==> src/rtl/pgm_sched_pkg.sv <==
// Shared constants for the packet-generator replay scheduler.
// Holds state encoding, word tags, RAM geometry and small helpers.
package pgm_sched_pkg;

  localparam int RAM_DEPTH = 128;
  localparam int RAM_W     = 144;
  localparam int ADDR_W    = 7;
  localparam int OUT_W     = 134;

  localparam logic [1:0] S_IDLE  = 2'd0;
  localparam logic [1:0] S_READ  = 2'd1;
  localparam logic [1:0] S_GAP   = 2'd2;
  localparam logic [1:0] S_DRAIN = 2'd3;

  localparam logic [1:0] TAG_HEAD = 2'b01;
  localparam logic [1:0] TAG_BODY = 2'b11;
  localparam logic [1:0] TAG_TAIL = 2'b10;

  // The tail tag wins so a single-word packet still closes.
  function automatic logic [1:0] word_tag(
    input logic [ADDR_W-1:0] addr,
    input logic [ADDR_W-1:0] last
  );
    logic [1:0] t;
    if (addr == last)
      t = TAG_TAIL;
    else if (addr == '0)
      t = TAG_HEAD;
    else
      t = TAG_BODY;
    return t;
  endfunction

  function automatic logic [31:0] sat_inc(input logic [31:0] v);
    return (v == 32'hFFFF_FFFF) ? v : v + 32'd1;
  endfunction

endpackage

==> src/rtl/pgm_sched_gap_cnt.sv <==
// Inter-packet gap counter: load, decrement to zero, zero flag.
// Stops at zero so a held gap never underflows.
module pgm_gap_cnt #(
  parameter int W = 16
) (
  input  logic         clk,
  input  logic         rst,
  input  logic         load,
  input  logic [W-1:0] load_val,
  input  logic         dec,
  output logic         zero
);

  logic [W-1:0] cnt;

  always_ff @(posedge clk or posedge rst) begin
    if (rst)
      cnt <= '0;
    else if (load)
      cnt <= load_val;
    else if (dec && cnt != '0)
      cnt <= cnt - W'(1);
  end

  assign zero = (cnt == '0);

endmodule

==> src/rtl/pgm_sched.sv <==
// Replays a stored packet from RAM, with programmable gap, count,
// stop and downstream back-pressure sampled between packets.
module pgm_sched
  import pgm_sched_pkg::*;
#(
  parameter logic [7:0] LMID  = 8'd62,
  parameter int         GAP_W = 16
) (
  input  logic              clk,
  input  logic              rst,
  input  logic              start,
  input  logic              stop,
  input  logic [ADDR_W-1:0] cfg_last_addr,
  input  logic [31:0]       cfg_pkt_cnt,
  input  logic [GAP_W-1:0]  cfg_gap,
  output logic              ram_rd_en,
  output logic [ADDR_W-1:0] ram_rd_addr,
  input  logic [RAM_W-1:0]  ram_rd_data,
  input  logic              in_alf,
  output logic [OUT_W-1:0]  out_data,
  output logic              out_data_wr,
  output logic              out_valid,
  output logic              out_valid_wr,
  output logic              busy,
  output logic              done,
  output logic [31:0]       sent_cnt
);

  logic [1:0]        state;
  logic [1:0]        state_nx;
  logic [ADDR_W-1:0] addr;
  logic [ADDR_W-1:0] addr_nx;
  logic [ADDR_W-1:0] last_q;
  logic [31:0]       cnt_q;
  logic [31:0]       issued;
  logic [31:0]       issued_nx;
  logic [GAP_W-1:0]  gap_q;
  logic [GAP_W-1:0]  gap_val;
  logic              gap_load;
  logic              gap_dec;
  logic              gap_zero;
  logic              v1;
  logic [1:0]        tag1;
  logic              launch;
  logic              reached_end;
  logic              reached_gap;
  logic              empty;
  logic              unused;

  assign unused = ^{LMID, ram_rd_data[RAM_W-1:OUT_W]};

  assign launch = (state == S_IDLE) && start;

  // Count is tracked on issued packets so the decision is ready
  // before the tail word has left the output register.
  assign reached_end = (cnt_q != '0) && (issued + 32'd1 == cnt_q);
  assign reached_gap = (cnt_q != '0) && (issued == cnt_q);
  assign empty       = !v1 && !out_data_wr;

  always_comb begin
    state_nx  = state;
    addr_nx   = addr;
    issued_nx = issued;
    gap_load  = 1'b0;
    gap_val   = '0;
    unique case (state)
      S_IDLE: begin
        if (start) begin
          addr_nx   = '0;
          issued_nx = '0;
          if (in_alf) begin
            state_nx = S_GAP;
            gap_load = 1'b1;
          end else begin
            state_nx = S_READ;
          end
        end
      end
      S_READ: begin
        if (addr == last_q) begin
          addr_nx   = '0;
          issued_nx = issued + 32'd1;
          if (stop) begin
            state_nx = S_DRAIN;
          end else if (gap_q == '0 && !in_alf) begin
            state_nx = reached_end ? S_DRAIN : S_READ;
          end else begin
            state_nx = S_GAP;
            gap_load = 1'b1;
            if (gap_q != '0)
              gap_val = gap_q - GAP_W'(1);
          end
        end else begin
          addr_nx = addr + ADDR_W'(1);
        end
      end
      S_GAP: begin
        if (stop)
          state_nx = S_DRAIN;
        else if (gap_zero && reached_gap)
          state_nx = S_DRAIN;
        else if (gap_zero && !in_alf)
          state_nx = S_READ;
      end
      S_DRAIN: begin
        if (empty)
          state_nx = S_IDLE;
      end
      default: state_nx = S_IDLE;
    endcase
  end

  assign gap_dec = (state == S_GAP) && !gap_zero;

  pgm_gap_cnt #(
    .W(GAP_W)
  ) u_gap (
    .clk      (clk),
    .rst      (rst),
    .load     (gap_load),
    .load_val (gap_val),
    .dec      (gap_dec),
    .zero     (gap_zero)
  );

  always_ff @(posedge clk or posedge rst) begin
    if (rst) begin
      state  <= S_IDLE;
      addr   <= '0;
      issued <= '0;
    end else begin
      state  <= state_nx;
      addr   <= addr_nx;
      issued <= issued_nx;
    end
  end

  always_ff @(posedge clk or posedge rst) begin
    if (rst) begin
      last_q <= '0;
      cnt_q  <= '0;
      gap_q  <= '0;
    end else if (launch) begin
      last_q <= cfg_last_addr;
      cnt_q  <= cfg_pkt_cnt;
      gap_q  <= cfg_gap;
    end
  end

  assign ram_rd_en   = (state == S_READ);
  assign ram_rd_addr = addr;

  // Stage 1 tracks the word inside the RAM; stage 2 is the output.
  always_ff @(posedge clk or posedge rst) begin
    if (rst) begin
      v1   <= 1'b0;
      tag1 <= TAG_BODY;
    end else begin
      v1   <= ram_rd_en;
      tag1 <= word_tag(addr, last_q);
    end
  end

  always_ff @(posedge clk or posedge rst) begin
    if (rst) begin
      out_data     <= '0;
      out_data_wr  <= 1'b0;
      out_valid    <= 1'b0;
      out_valid_wr <= 1'b0;
    end else begin
      out_data_wr  <= v1;
      out_valid    <= v1 && (tag1 == TAG_TAIL);
      out_valid_wr <= v1 && (tag1 == TAG_TAIL);
      if (v1)
        out_data <= ram_rd_data[OUT_W-1:0];
    end
  end

  always_ff @(posedge clk or posedge rst) begin
    if (rst)
      sent_cnt <= '0;
    else if (launch)
      sent_cnt <= '0;
    else if (out_valid_wr)
      sent_cnt <= sat_inc(sent_cnt);
  end

  assign busy = (state != S_IDLE);
  assign done = (state == S_DRAIN) && empty;

endmodule

==> config.mk <==
export PLATFORM = asap7
export DESIGN_NAME = pgm_sched
export DESIGN_NICKNAME = d
export VERILOG_FILES = /design/src/rtl/pgm_sched_pkg.sv /design/src/rtl/pgm_sched_gap_cnt.sv /design/src/rtl/pgm_sched.sv
export SDC_FILE = /design/constraint.sdc
export NUM_CORES = 1
export LEC_CHECK = 0
export ABC_AREA = 1
export BUFFER_PORTS_ARGS = -buffer_cell BUFx2_ASAP7_75t_R
export CAP_MARGIN = 15
export CORE_ASPECT_RATIO = 2
export CORE_MARGIN = 2
export CORE_UTILIZATION = 50
export CORNER = BC
export DETAILED_ROUTE_END_ITERATION = 12
export GPL_ROUTABILITY_DRIVEN = 0
export PLACE_DENSITY = 0.75
export SYNTH_ARGS = -nofsm -noshare
export SYNTH_HDL_FRONTEND = slang
export SYNTH_HIERARCHICAL = 1
export SYNTH_MINIMUM_KEEP_SIZE = 0
export SYNTH_SLANG_ARGS = --single-unit
==> constraint.sdc <==
# times in ps, capacitances in fF
create_clock -name clk -period 1360 [get_ports clk]
set_clock_uncertainty 10 [all_clocks]
set_input_delay 272 -clock clk [delete_from_list [all_inputs] [get_ports clk]]
set_output_delay 272 -clock clk [all_outputs]
set_load 0.5 [all_outputs]
# Yosys cells after proc, flatten, opt, wreduce, memory -nomap -nowiden
# Cells that the tools add are included.
# W data, S select, Z words.
[totals] ff_bits=283 in_bits=204 output_inout_bits=179 wordCells=96
[op_classes] n_addsub=5 eq_ne=13 mux=35 reduce_logical=30
[op_table] op="$mux W32" n=5
[op_table] op="$mux W16" n=7
[op_table] op="$add A32 B1 Y32 const B" n=2
[op_table] op="$eq A32 B32 Y1" n=2
[op_table] op="$pmux W32 S2" n=1
[op_table] op="$eq A32 B32 Y1 const B" n=1
[op_table] op="$logic_not A16 Y1" n=2
[op_table] op="$reduce_bool A16 Y1" n=2
[op_table] op="$reduce_bool A32 Y1" n=1
[op_table] op="$sub A16 B1 Y16 const B" n=2
[op_table] op="$mux W2" n=12
[op_table] op="$mux W7" n=2
[op_table] op="$pmux W7 S2" n=1
[op_table] op="$logic_and A1 B1 Y1" n=11
[op_table] op="$pmux W2 S4" n=1
[op_table] op="$reduce_bool A2 Y1" n=4
[op_table] op="$add A7 B1 Y7 const B" n=1
[op_table] op="$eq A7 B7 Y1" n=1
[op_table] op="$logic_not A7 Y1" n=1
[op_table] op="$eq A2 B2 Y1 const B" n=3
[op_table] op="$ne A2 B2 Y1 const B" n=3
[op_table] op="$mux W1" n=5
[op_table] op="$logic_not A1 Y1" n=4
[op_table] op="$ne A4 B4 Y1 const B" n=1
[op_table] op="7 further kinds" n=8

# Longest topological paths before layout
[logic_depth] word_depth=8 mapped_depth=15 depth_no_buf=14

# Modules after synthesis
# The synthesis kept the hierarchy.
[modules_own_cells] mod="pgm_sched" n_inst=1 cells_each=1525 area_per_inst_um2=215.186 seq_area_each_um2=101.214
[modules_own_cells] mod="pgm_gap_cnt" n_inst=1 cells_each=168 area_per_inst_um2=21.666 seq_area_each_um2=6.065

# Worst setup path after synthesis
# OpenSTA, ideal clock, no wires.
[synth_path] path_type="input -> register" start="input stop" end="register u_gap.cnt[10]" setup_ps=15.0 arrival_time_ps=439.1 required_time_ps=1335.0 setup_slack_ps=895.8 cell_stages=9 n_path_buf=3 cell_sequence="NOR2x1 > OAI21x1 > BUFx4f > NAND2x1 > BUFx2 > BUFx2 > AND2x2 > AOI21x1 > AOI21x1"
[synth_via] elab_chain_len=4 word_cells_on_any_way=8 classes_between="mux (7); reduce/logical (1)"
[synth_lines] item="start: declaration" line="pgm_sched.sv:12" text="input logic stop,"
[synth_lines] item="$mux W1 (*)" line="pgm_sched.sv:83" text="if (stop) begin"
[synth_lines] item="$mux W1 (*)" line="pgm_sched.sv:80" text="if (addr == last_q) begin"
[synth_lines] item="$pmux W1 S2 (*)" line="pgm_sched.sv:66" text="unique case (state)"
[synth_lines] item="via gap_load" line="pgm_sched.sv:39" text="logic gap_load;"
[synth_lines] item="$mux W16 or $reduce_bool A2 Y1 (tied branches)"
[synth_lines] item="end signal: assignment" line="pgm_sched_gap_cnt.sv:20" text="cnt <= load_val;"
[synth_lines] item="end signal: assignment" line="pgm_sched_gap_cnt.sv:22" text="cnt <= cnt - W'(1);"
[synth_lines] item="end: declaration" line="pgm_sched_gap_cnt.sv:14" text="logic [W-1:0] cnt;"
# Mark *: on every way through the listed nets, which the timed path passes. The rest lies on a longest branch.
# A chain may end at the register's enable or synchronous reset.

# Worst setup path in the final report
[layout_path] start="input stop" end="register u_gap.cnt[9]"
# The elaborated chain is that of the path after synthesis.

==> results.md <==
- Run status: completed
- CTS Sinks: ~280
- Maximum clock frequency: around 1600 MHz
- Routed M3 length: 2840 um
- Number of failing hold endpoints at the final stage: 0
- Worst slack at placement: 666 ps
- Mean post-synth cell area: between 0.1 and 0.15 sq um
- Critical Path Fanout Max: 32
- Post-DP HPWL: 4550 um
- Total global routing track utilization: under 10%
- Tightest Hold Check Type: reg -> reg
- Period Utilization, post-route: a little under half
- Pin count of the biggest net entering global routing: roughly 130
- First-pass DRT Iterations: 4
- Antenna violation net count after detailed routing: 0
- Wire length after detailed routing: 5680 um
- Number of maximum-capacitance constraint violations: 0
- Count of unique library cells instantiated by Yosys: ~40
- Maximum vdd ir drop: roughly 2.2 mV
- Fraction of layout instances using a drive strength above 1: approximately 26%
- Number of CTS-inserted buffers: 15
- Flip-flop cell with the highest count after synthesis: DFFASRHQNx1
- First-pass GRT wire length: just under 9000 um
- Width of the die: 19.4 um
- Seq. cell area: 107 sq um
- Routed len/inst: around 2.2 um
- Total via count in the routed design: between 15000 and 20000
- Final count of pins violating max slew: 0
- Leakage Power: around 130 nW
- Initial Util: 50.6%
- Overall die height: between 30 and 40 um
- Clock root buffer master: BUFx8
- CTS tree: done
- Count of cells resized by post-cts repair: 0
- Floorplan row count: around 110
- Power density over the cells: about 5300 mW/mm^2
- Worst slew margin: 34.5%
- Number of buffers added on ports: ~370
- Slew of the pin with the lowest slew margin: around 210 ps
- Post-Syn Instances: between 1500 and 2000
- Filler cell count in the final layout: ~2500
- Final-report setup violation count: 0
- Vias in the first global route: between 15000 and 20000
- Finished Cell Area: 284 sq um
- Register area share after synthesis: 45.3%
- Worst setup margin: ~720 ps
- Netlist area before placement: between 200 and 250 sq um
- Final critical-path required period: between 600 and 700 ps
- Clock slew seen by the registers of the worst setup and hold paths: 14 ps
- DRC Markers: 0
- Detail-routed via count per cell: approximately 6.5
- Number of levels in the clock H-tree: 1
- Drt initial violations: roughly 440
- Number of nets in the final layout: 2502
- Top-Level Pins: 383
- Yosys warnings: 33
- Count of inserted antenna diode cells: 0
- Count of state elements after synthesis: 283
- CP Launch Type: input pin
- M4 wire length: 810 um
- Placed Cells: about 2500
- Critical path start-end classification: in -> reg
- Crit path DAT: roughly 670 ps
- Core area: between 400 and 500 sq um
- Area of the multi-input gates: roughly 110 sq um
- Number of buffers added to fix hold violations after cts: 0
- Kind of end point of the critical path: flip-flop
- Share of flip-flops with an asynchronous set or reset: 100%
- Post-Layout Cell Count: 2532
- Die outline area: between 600 and 700 sq um
- Area post-placement: about 280 sq um
- Overflow left after global routing: 0
- Worst-Skew Late Latency: around 66 ps
- Wire length on M2: ~1700 um
- Data required time of the worst path: 1397 ps
- Setup repair after global routing missed its margin: no
- # Post-CTS Setup Buffers: 0
- Aggregate negative setup slack: 0 ps
- Buffer depth of the longest clock path: 3
- Area Growth Syn to Fin: 19.7%
-- cells in the final DEF, fill, tap and decap left out, types with 4 or more instances in the layout --
master / count
NOR3x1: 15
DFFASRHQNx1: 283
AO22x1: 7
INVx1: 262
BUFx8: 5
INVx5: 4
OR4x1: 14
AOI21x1: 41
OA211x2: 5
NAND2x1: 121
NAND2x2: 9
OR2x2: 4
NOR2x1: 322
BUFx2: 373
XOR2x2: 88
AND4x1: 13
TIEHIx1: 283
NAND3x1: 23
OAI22x1: 28
AND3x1: 27
AO32x1: 5
BUFx16f: 14
AO21x1: 216
OAI21x1: 40
NOR2x2: 7
BUFx3: 6
AND2x2: 35
XNOR2x2: 16
OA21x2: 13
-- metrics by stage --
stage / utilization (%) / total power [mW] / hold slack, ps
after global placement: 59.2 / 1.28 / 27.2
after floorplan: - / 1.14 / 26.2
after detailed placement: 59.3 / 1.29 / 28.2
after CTS: 60.5 / 1.51 / 28.3
after global routing: 60.6 / 1.56 / 29.1
final: 60.6 / 1.51 / 28.2
-- per-layer routing --
metal  share of wire, %  up-vias  GRT usage (%)
M1                    -     6228              -
M2                   31     9110           17.9
M3                   50      993           20.9
M4                   14      197           6.31
M5                  5.2        0           3.22
M6                    0        0              0
M7                    0        -              0
-- sequential cells by signal, indices dropped and copies added (netlist names) --
name,cells
u_gap/cnt,16
tag1,2
ram_rd_addr,7
issued,32
out_data_wr,1
state,2
out_valid_wr,1
sent_cnt,32
v1,1
out_data,134
last_q,7
cnt_q,32
gap_q,16
-- layout make-up --
| cell class | instances | share of cell area, % |
|---|---|---|
| tie | 283 | 4.37 |
| inverter | 266 | 4.14 |
| timing repair buffer | 381 | 10.0 |
| sequential | 283 | 37.8 |
| multi-input combinational | 1068 | 39.3 |
| tap | 226 | 2.32 |
| clock inverter | 5 | 0.175 |
| clock buffer | 20 | 1.86 |
-- Yosys cell counts, types with 13 or more instances --
cell | n | area share [%]
OR4x1 | 14 | 0.60
AOI21x1 | 41 | 2.0
AND3x1 | 28 | 1.0
DFFASRHQNx1 | 283 | 45
NOR3x1 | 15 | 1.0
XOR2x2 | 88 | 6.0
BUFx2 | 61 | 1.9
NAND3x1 | 23 | 1.6
INVx1 | 264 | 4.9
OAI22x1 | 28 | 1.7
OAI21x1 | 40 | 2.0
AND4x1 | 13 | 0.56
XNOR2x2 | 16 | 1.1
NOR2x1 | 322 | 12
AND2x2 | 35 | 1.3
OA21x2 | 13 | 0.56
AO21x1 | 216 | 8.0
NAND2x1 | 121 | 4.5
-- worst paths after layout --
check,start,endpoint,slack (ps),cells past startpoint
worst max-delay path,stop,u_gap/cnt[9]$_DFFE_PP0P_,722,8
worst min-delay path,sent_cnt[6]$_DFFE_PP0P_,sent_cnt[6]$_DFFE_PP0P_,28,1
worst max register to register,gap_q[0]$_DFFE_PP0P_,u_gap/cnt[9]$_DFFE_PP0P_,755,12
worst min register to register,sent_cnt[6]$_DFFE_PP0P_,sent_cnt[6]$_DFFE_PP0P_,28,1
max in group asynchronous,rst,tag1[0]$_DFF_PP1_,940,4
min in group asynchronous,rst,gap_q[8]$_DFFE_PP0P_,205,2
-- report_power, final --
part	internal (mW)	switching (mW)	total, mW
registers	0.449	0.123	0.572
logic	0.359	0.354	0.713
clock network	0.111	0.111	0.222
total	0.919	0.588	1.51
-- critical path: stages --
cell	delay [ps]
BUFx2	16
NOR2x1	18
OAI21x1	53
NAND2x1	84
INVx1	78
NAND2x2	95
NOR2x1	23
AOI21x1	14
-- kinds of logic (layout without fill, tap and decap cells) --
family | count (synthesis) | in the layout | synth area share, %
buffers and inverters | 340 | 672 | 7.68
XOR/XNOR | 104 | 104 | 7.04
AND/OR/NAND/NOR | 603 | 603 | 24.4
AO/OA/AOI/OAI | 361 | 361 | 15.6
flip-flops | 283 | 283 | 45.3
other | 2 | 283 | 0.0369
Note: power is estimated with default switching activity, not from simulation.
